<file path="src/rtl/nes_controller_emulator.sv">
// rtl/nes_controller_emulator.sv - device-side NES pad: synchronised latch/clock into an 8-bit shift register
module nes_controller_emulator #(
    parameter int   SYNC_STAGES = 2,
    parameter logic FILL_BIT    = 1'b1
) (
    input  logic       clk,
    input  logic       rst_ni,
    input  logic [7:0] buttons_i,
    input  logic       console_latch_i,
    input  logic       console_clk_i,
    output logic       console_serial_no,
    output logic [7:0] snapshot_o,
    output logic [3:0] bit_index_o,
    output logic       frame_done_o
);

    typedef enum logic [1:0] {
        IDLE  = 2'd0,
        LATCH = 2'd1,
        SHIFT = 2'd2,
        DONE  = 2'd3
    } state_e;

    state_e state_q, state_d;

    logic [SYNC_STAGES-1:0] latch_sync_q;
    logic [SYNC_STAGES-1:0] clk_sync_q;
    logic                   latch_dly_q;
    logic                   clk_dly_q;

    logic [7:0] sr_q, sr_d;
    logic [7:0] snap_q, snap_d;
    logic [3:0] idx_q, idx_d;
    logic       done_q, done_d;
    logic       serial_q;

    logic latch_s, clk_s;
    logic latch_rise, latch_fall, clk_rise;

    assign latch_s    = latch_sync_q[SYNC_STAGES-1];
    assign clk_s      = clk_sync_q[SYNC_STAGES-1];
    assign latch_rise = latch_s & ~latch_dly_q;
    assign latch_fall = ~latch_s & latch_dly_q;
    assign clk_rise   = clk_s & ~clk_dly_q;

    always_ff @(posedge clk or negedge rst_ni) begin
        if (!rst_ni) begin
            latch_sync_q <= '0;
            clk_sync_q   <= '0;
            latch_dly_q  <= 1'b0;
            clk_dly_q    <= 1'b0;
        end else begin
            latch_sync_q <= {latch_sync_q[SYNC_STAGES-2:0], console_latch_i};
            clk_sync_q   <= {clk_sync_q[SYNC_STAGES-2:0], console_clk_i};
            latch_dly_q  <= latch_s;
            clk_dly_q    <= clk_s;
        end
    end

    // A latch rise wins over everything, including a clock rise in the same cycle.
    always_comb begin
        state_d = state_q;
        sr_d    = sr_q;
        snap_d  = snap_q;
        idx_d   = idx_q;
        done_d  = 1'b0;
        if (latch_rise) begin
            state_d = LATCH;
            idx_d   = 4'd0;
        end else begin
            case (state_q)
                IDLE: ;
                LATCH: begin
                    if (latch_fall) begin
                        state_d = SHIFT;
                        snap_d  = sr_q;
                        idx_d   = 4'd0;
                    end else begin
                        sr_d = buttons_i;
                    end
                end
                SHIFT: begin
                    if (clk_rise) begin
                        sr_d  = {sr_q[6:0], FILL_BIT};
                        idx_d = idx_q + 4'd1;
                        if (idx_q == 4'd7) begin
                            done_d  = 1'b1;
                            state_d = DONE;
                        end
                    end
                end
                DONE: begin
                    if (clk_rise) begin
                        sr_d = {sr_q[6:0], FILL_BIT};
                    end
                end
                default: state_d = IDLE;
            endcase
        end
    end

    always_ff @(posedge clk or negedge rst_ni) begin
        if (!rst_ni) begin
            state_q  <= IDLE;
            sr_q     <= 8'h00;
            snap_q   <= 8'h00;
            idx_q    <= 4'd0;
            done_q   <= 1'b0;
            serial_q <= 1'b1;
        end else begin
            state_q  <= state_d;
            sr_q     <= sr_d;
            snap_q   <= snap_d;
            idx_q    <= idx_d;
            done_q   <= done_d;
            serial_q <= ~sr_q[7];
        end
    end

    assign console_serial_no = serial_q;
    assign snapshot_o        = snap_q;
    assign bit_index_o       = idx_q;
    assign frame_done_o      = done_q;

endmodule

</file>
<file path="config.mk">
export PLATFORM = ihp-sg13g2
export DESIGN_NAME = nes_controller_emulator
export DESIGN_NICKNAME = d
export VERILOG_FILES = /design/src/rtl/nes_controller_emulator.sv
export SDC_FILE = /design/constraint.sdc
export NUM_CORES = 1
export LEC_CHECK = 0
export CORE_MARGIN = 18
export CORE_UTILIZATION = 42
export CTS_BUF_LIST = sg13g2_buf_16
export CTS_CLUSTER_DIAMETER = 60
export DETAILED_ROUTE_END_ITERATION = 16
export DONT_BUFFER_PORTS = 1
export MAX_ROUTING_LAYER = Metal4
export PLACE_DENSITY = 0.6
export SETUP_SLACK_MARGIN = 0.2
export SYNTH_ARGS = -nofsm -noshare
export SYNTH_HDL_FRONTEND = slang
export SYNTH_SLANG_ARGS = --single-unit
</file>
<file path="constraint.sdc">
create_clock -name clk -period 2 [get_ports clk]
set_clock_uncertainty 0.2 [all_clocks]
set_input_delay 0.4 -clock clk [delete_from_list [all_inputs] [get_ports clk]]
set_output_delay 0.4 -clock clk [all_outputs]
set_load 0.01 [all_outputs]
</file>
# Word-level counts from Yosys, hierarchy flattened
# Index checks and enable logic that the tools add are counted.
dict set report op_classes {
  reduce_logical 7
  muxes 16
  n_eq_ne 9
  add_sub_neg 1
  n_bitwise 8
}
# op count
set op_table {}
lappend op_table {{8-bit two-way mux} 2}
lappend op_table {{8-bit case mux with 2 select lines} 1}
lappend op_table {{4-bit two-way mux} 3}
lappend op_table {{3-bit inequality test, second input constant} 3}
lappend op_table {{2-bit two-way mux} 4}
lappend op_table {{4-bit case mux with 2 select lines} 1}
lappend op_table {{4-bit AND reduction} 2}
lappend op_table {{3-bit AND reduction} 2}
lappend op_table {{1-bit NOT} 5}
lappend op_table {{4-bit by 1-bit adder with 4-bit output, second input constant} 1}
lappend op_table {{2-bit == test, second input constant} 2}
lappend op_table {{4-bit by 3-bit == test with 1-bit output, second input constant} 1}
lappend op_table {{1-bit two-way mux} 4}
lappend op_table {{2-bit case mux with 2 select lines} 1}
lappend op_table {{1-bit bitwise AND} 3}
lappend op_table {{3-bit nonzero test} 1}
lappend op_table {{2-bit by 1-bit == test with 1-bit output, second input constant} 1}
lappend op_table {{2-bit by 1-bit inequality test with 1-bit output, second input constant} 1}
lappend op_table {{2-bit inequality test, second input constant} 1}
lappend op_table {{2-bit nonzero test} 1}
lappend op_table {{2-bit OR reduction} 1}
dict set report word_totals {
  output_inout_bits 14
  wordCells 51
  register_bits 30
}

# Logic depth before layout (Yosys ltp)
# Gate-level depths: netlist (run 1).
dict set report logic_depth {
  word_depth 5
  mapped_depth 5
  mapped_depth_nobuf 4
}

# Worst setup path after synthesis (run 1)
# OpenSTA, ideal clock, no wires.
dict set report synth_path {
  path_kind {reg-to-reg}
  from {reg state_q[0]}
  to {reg idx_q[2] (netlist: bit_index_o[2])}
  setup_ns 0.117
  arrival_time_ns 0.825
  stages_incl_launch_ff 6
  setup_slack_ns 0.858
  n_path_buf 1
  period_less_slack_ns 1.142
  cell_sequence {dfrbpq_1 -> nor2b_2 -> buf_8 -> a221oi_1 -> a21o_1 -> a21o_1}
}
dict set report synth_between {
  elab_chain_cells 3
}
# element line_no
set synth_lines {}
lappend synth_lines {{from (decl)} 24} ;# state_e state_q, state_d;
lappend synth_lines {{from (signal assigned)} 111} ;# state_q <= state_d;
lappend synth_lines {{2-bit == test or 2-bit by 1-bit == test with 1-bit output (tied branches)} 71} ;# case (state_q)
lappend synth_lines {{3-bit inequality test (no source line) (tied with other cells)} -}
lappend synth_lines {{3-bit AND reduction (no source line) or 4-bit two-way mux (tied branches)} -}
lappend synth_lines {{to (signal assigned)} 114} ;# idx_q <= idx_d;
lappend synth_lines {{to (decl)} 33} ;# logic [3:0] idx_q, idx_d;
# Parallel ways exist; a longest one is shown, timed or not.
# A chain may end at the register's enable or synchronous reset.

# Final worst setup path (run 1)
dict set report layout_path {
  from {reg state_q[0]}
  to {reg snap_q[1] (netlist: snapshot_o[1])}
}
dict set report layout_between {
  elab_chain_cells 2
}
# element line_no
set layout_lines {}
lappend layout_lines {{2-bit by 1-bit == test with 1-bit output} 71}
lappend layout_lines {{3-bit AND reduction (no source line)} -}
lappend layout_lines {{to (signal assigned)} 113} ;# snap_q <= snap_d;
lappend layout_lines {{to (decl)} 32} ;# logic [7:0] snap_q, snap_d;
# Every way passes these cells.

==> results of run 1 <==
cells in the final DEF (no fill, tap or decap):
cell / Yosys / layout
nor2b_2: 3 / 3
and2_1: 1 / 1
mux2_2: 7 / 7
dfrbpq_1: 30 / 30
a221oi_1: 1 / 1
nand2_1: 3 / 3
nand3_1: 1 / 1
o21ai_1: 7 / 7
mux2_1: 15 / 15
a21o_1: 2 / 2
buf_1: 0 / 1
nor2_1: 4 / 4
nor2b_1: 2 / 2
or3_1: 1 / 1
a22oi_1: 1 / 1
nor3_1: 2 / 2
nand2b_1: 2 / 2
nand3b_1: 2 / 2
inv_1: 5 / 7
dlygate4sd3_1: 0 / 2
nor4_1: 1 / 1
buf_16: 0 / 9
nand2_2: 1 / 1
a21oi_1: 3 / 3
metrics by stage:
| step | total power (uW) | util [%] | instance area (um^2) |
|---|---|---|---|
| after global placement | 1370 | 43.2 | 2280 |
| after detailed placement | 1370 | 43.2 | 2280 |
| final | 2230 | 51.8 | 2730 |
| after global routing | 2320 | 51.8 | 2730 |
| after floorplan | 1330 | - | 2300 |
| after CTS | 2260 | 51.8 | 2730 |
worst max-delay path, stage by stage, from the launching register on:
cell      delay [ns]
dfrbpq_1        0.22
nor2b_2         0.15
buf_1           0.22
nand2_2         0.25
mux2_1          0.18
cell families after synthesis:
group,Yosys count,synth area share [%]
buf+inv,7,2.60
mux,22,17.9
simple gates,23,9.61
compound gates,14,6.14
flops,30,63.8
sequential cells by signal (all words and copies together) (netlist names):
name	flops
latch_dly_q	1
bit_index_o	4
frame_done_o	1
sr_q	8
clk_sync_q	2
console_serial_no	1
clk_dly_q	1
state_q	2
latch_sync_q	2
snapshot_o	8
report_power, final:
part,internal [uW],switching [uW],total (uW)
clock network,654,218,873
registers,1050,95.3,1140
logic,152,66.4,218
total,1850,380,2230
layer usage:
layer   track usage, %  part of all wire, %  wire, um
Metal5               -                    0         0
Metal3            7.28                   48      1570
Metal4               0                  1.5        47
Metal2            10.2                   50      1620
Yosys cell counts:
master	n	share of area, %
a21o_1	2	1.1
a21oi_1	3	1.2
a221oi_1	1	0.63
a22oi_1	1	0.47
and2_1	1	0.39
buf_2	1	0.39
buf_8	1	1.0
dfrbpq_1	30	64
inv_1	5	1.2
mux2_1	15	12
mux2_2	7	6.1
nand2_1	3	0.94
nand2_2	1	0.47
nand2b_1	2	0.79
nand3_1	1	0.39
nand3b_1	2	1.1
nor2_1	4	1.3
nor2b_1	2	0.79
nor2b_2	3	1.7
nor3_1	2	0.79
nor4_1	1	0.47
o21ai_1	7	2.8
or3_1	1	0.55
repair_timing:
| action | CTS | global route |
|---|---|---|
| hold buffers | 2 | 0 |
| endpoints found under the hold margin | 2 | 0 |
| resized for setup | 0 | 0 |
layout make-up:
cell class	count	area [um^2]	area share, %
clock buffer	9	408	15.0
clock inverter	2	10.9	0.399
inverter	5	27.2	0.997
multi-input combinational	59	775	28.4
sequential	30	1470	53.8
timing repair buffer	3	39.9	1.46
worst paths after layout:
kind	startpoint	endpoint	slack (ns)
worst min-delay path	clk_sync_q[1]$_DFF_PN0_	clk_dly_q$_DFF_PN0_	0.01
worst max-delay path	state_q[0]$_DFFE_PN0P_	snapshot_o[1]$_DFFE_PN0P_	0.65
min in group asynchronous	rst_ni	clk_sync_q[0]$_DFF_PN0_	0.14
worst max register to register	state_q[0]$_DFFE_PN0P_	snapshot_o[1]$_DFFE_PN0P_	0.65
worst min register to register	clk_sync_q[1]$_DFF_PN0_	clk_dly_q$_DFF_PN0_	0.01
max in group asynchronous	rst_ni	sr_q[7]$_DFFE_PN0P_	1.43
==> metrics, run 1 <==
Die X 110 um; drt wl/cell approximately 30 um; RSZ-0062 raised after global routing false; Layout Cells excl Fill 108; # port buffers 0; Static Leakage 0.182 uW; outcome finished, final reports clean; CORE AREA 5270 um^2; Pre-antenna DRT Iters 4; Routed WL 3240 um; Final period util 67.3%; vias in the first global route between 700 and 800; first-pass GRT wire length 5170 um; Min-Delay Path Depth 0; placer congestion estimate 0.600; ANT cells 0; drt first-iter violations 30; Mapped Cells 96; DR vias/cell 6.49; n_taps 0; CTS tree built; endpoints failing setup 0; post-synthesis instance area 2300 um^2; CTS Buf Count 9; Die Ht about 110 um; Fillers 279; register area share after synthesis a little under two thirds; final worst slack 0.655 ns; Avg Inst Size Synth 24.0 um^2; total gr overflow 0; Arrival @ worst endpoint roughly 1.2 ns; register bit total from synthesis 30; die area ~12000 um^2; num ports 26; CTS root buffer buf_16; Crit. End Element flip-flop; Setup WS pre-CTS 0.655 ns; initial antenna violation count 0; Hold WC Path Type reg2reg; placed instance count 95; worst slew pin tran 0.354 ns; Setup TNS 0 ns; worst-skew pair later-pin latency 0.16 ns; share of layout cells above drive strength 1 18.5%; Routed Antenna Nets 0; CTS H-tree lvls 3; min cycle time layout 1.35 ns; Req. time, crit path 1.84 ns; Post-CTS Setup Inserts 0; GRT Total Usage 5.98%; fmax between 700 and 800 MHz; DP HPWL 2200 um; Slew headroom roughly 86%; Final Hold Vio Count 0; clock sink count 30; clk slew on worst S/H paths 0.02 ns; R2R depth 4; Max Cap Viol 0; Power Dens Cells 818 nW/um^2; hold_ws about 0.012 ns; area growth from synthesis to layout 18.5%; max-fanout violation count 0; VDD IR max roughly 5800 uV; CP Class reg2reg; Row Count 19; Vias 701; crit start category flip-flop; CP Max Fanout 8; syn nets 108; Max Buffers Root-to-Sink 2; Yosys cell types 23; largest net degree at the start of global routing 31; Initial Utilization between 40% and 50%; Slew Limit Fails 0; Layout Nets 120; YS warnings 1; drt drc 0
Power figures use the tool's default switching activity.
==> run 2: changes to the inputs <==
--- a/config.mk
+++ b/config.mk
@@ -12,7 +12,7 @@
 export DETAILED_ROUTE_END_ITERATION = 16
 export DONT_BUFFER_PORTS = 1
 export MAX_ROUTING_LAYER = Metal4
-export PLACE_DENSITY = 0.6
+export PLACE_DENSITY = 0.63
 export SETUP_SLACK_MARGIN = 0.2
 export SYNTH_ARGS = -nofsm -noshare
 export SYNTH_HDL_FRONTEND = slang
==> constraint.sdc (replaced) <==
create_clock -name clk -period 1.15 [get_ports clk]
set_clock_uncertainty 0.2 [all_clocks]
set_input_delay 0.23 -clock clk [delete_from_list [all_inputs] [get_ports clk]]
set_output_delay 0.23 -clock clk [all_outputs]
set_load 0.01 [all_outputs]
==> run 2 against run 1 <==
  * Largest cell class unchanged
  * Highest routed layer unchanged
  * Cell count grew 26%
  * Wire length grew 11%
  * Critical path type unchanged
  * Sequential share of layout area shrank 5.5 points
  * Combinational power grew 120%
  * Clock power grew 78%
  * The flow now finishes with violations (hold timing)
  * Non-clock buffer count grew 23
  * Critical endpoint is now sr_q[3]$_DFFE_PN0P_
  * Critical path depth grew 1
  * Clock-buffer cell count is the same
==> metrics, run 2 (synthesized netlist as in run 1, its figures left out) <==
Slew Limit Fails 0; Hold Buf Count CTS 4; CTS H-tree lvls 3; max-fanout violation count 0; failing checks hold timing; Req. time, crit path 0.99 ns; Arrival @ worst endpoint approximately 0.97 ns; Power Dens Cells 1310 nW/um^2; area growth from synthesis to layout 32.5%; Final period util 98.1%; first-pass GRT wire length around 5600 um; flop-to-flop setup slack 0.02 ns; leading cell type in the layout, fill and taps excluded dfrbpq_1; initial antenna violation count 0; Final Cell Area 3050 um^2; crit start category flip-flop; fmax 886 MHz; Static Leakage between 0.15 and 0.2 uW; leading cell types in the layout, fill and taps excluded dfrbpq_1, buf_1, mux2_1; die area 12100 um^2; Pre-antenna DRT Iters 4; Largest delay share family, worst path simple AND/OR/NAND/NOR gates; worst-skew pair later-pin latency 0.16 ns; worst slew pin tran 0.140 ns; CP peak stage delay 0.18 ns; VDD IR max 7790 uV; CP Class reg2reg; hold_ws -0.0303 ns; clk slew on worst S/H paths roughly 0.02 ns; reg2reg start latch_dly_q$_DFF_PN0_; Routed Antenna Nets 0; placer congestion estimate 0.594; Design Power 4010 uW; CTS Buf Count 9; RSZ-0062 raised after global routing true; Setup TNS 0 ns; total gr overflow 0; Die Ht 110 um; Final Core Density 57.9%; Routed WL 3600 um; Max Cap Viol 0; GRT Total Usage 6.47%; drt drc 0; num ports 26; CTS root buffer buf_16; Hold WC Path Type in2async; vias in the first global route 819; Crit. End Element flip-flop; Post-DP Area 2390 um^2; Final Hold Vio Count 30; reg2reg end sr_q[3]$_DFFE_PN0P_; CP Buf/Inv Count 1; Max Buffers Root-to-Sink 2; Slew headroom 94.4%; endpoints failing setup 0; Die X between 100 and 150 um; Initial Utilization 43.7%; ANT cells 0; drt wl/cell roughly 26 um; min cycle time layout 1.13 ns; CORE AREA 5270 um^2; n_taps 0; slowest library cell on the worst path dfrbpq_2; # port buffers 0; clock sink count 30; worst path cell trace nor2b_2 > o21ai_1 > and2_1 > buf_8 > mux2_1; share of layout cells above drive strength 1 between 20 and 30%; CP Max Fanout 7; largest net degree at the start of global routing 31; outcome finished, violations left; R2R depth 5; DP HPWL 2310 um; Row Count 19; CTS tree built; Vias 815; DR vias/cell 5.99; drt first-iter violations 36; Layout Nets 143
-- run 2: cell count changes in the layout (fill, tap and decap cells not counted), moves of 2 or more --
cell	previous run	this run
a21oi_2	0	2
a21oi_1	3	1
dlygate4sd3_1	2	4
buf_1	1	16
nor2_2	0	2
nor2_1	4	2
buf_2	0	2
dfrbpq_2	0	4
dfrbpq_1	30	26
buf_8	0	4
inv_1	7	11
-- run 2: repair_timing --
item / CTS / global route
setup endpoints to repair: 22 / 22
pin swaps: 5 / 4
resized for setup: 6 / 8
setup buffers: 9 / 4
endpoints found under the hold margin: 34 / 30
-- run 2: final cells by class --
type                    instances  area [um^2]
multi-input cells              59          807
clock buffers                   9          408
repair buffers                 26          294
inverters                       5         29.0
fillers                       268         2220
clock inverters                 7         38.1
flip-flops and latches         30         1480
-- run 2: stage by stage --
stage	hold slack [ns]	setup WS [ns]	instances
after global placement	-0.0155	0.0411	103
after detailed placement	-0.0145	0.00909	103
final	-0.0303	0.0213	136
after global routing	-0.0367	-0.0275	136
after CTS	-0.0299	0.0195	132
after floorplan	-0.0164	0.0119	96
-- run 2: per-layer routing --
metal	wire length, um	up-vias	track usage (%)
Metal5	0	-	-
Metal4	53	0	0
Metal3	1490	16	6.69
Metal2	2060	358	12.6
Metal1	-	441	-
-- run 2: how the worst max path moves through the flow --
stage | from | to | slack (ns) | cells past startpoint
2_1_floorplan | state_q[0]$_DFFE_PN0P_ | bit_index_o[2]$_DFFE_PN0P_ | 0.01 | 5
3_3_place_gp | latch_dly_q$_DFF_PN0_ | bit_index_o[2]$_DFFE_PN0P_ | 0.04 | 5
3_5_place_dp | state_q[1]$_DFFE_PN0P_ | sr_q[3]$_DFFE_PN0P_ | 0.009 | 6
4_1_cts | latch_dly_q$_DFF_PN0_ | sr_q[7]$_DFFE_PN0P_ | 0.02 | 5
5_1_grt | latch_dly_q$_DFF_PN0_ | sr_q[3]$_DFFE_PN0P_ | -0.03 | 5
6_report | latch_dly_q$_DFF_PN0_ | sr_q[3]$_DFFE_PN0P_ | 0.02 | 5
-- run 2: power by group --
group | switching, uW | total, uW | internal [uW]
clock | 396 | 1550 | 1150
combinational | 143 | 473 | 330
sequential | 164 | 1990 | 1830
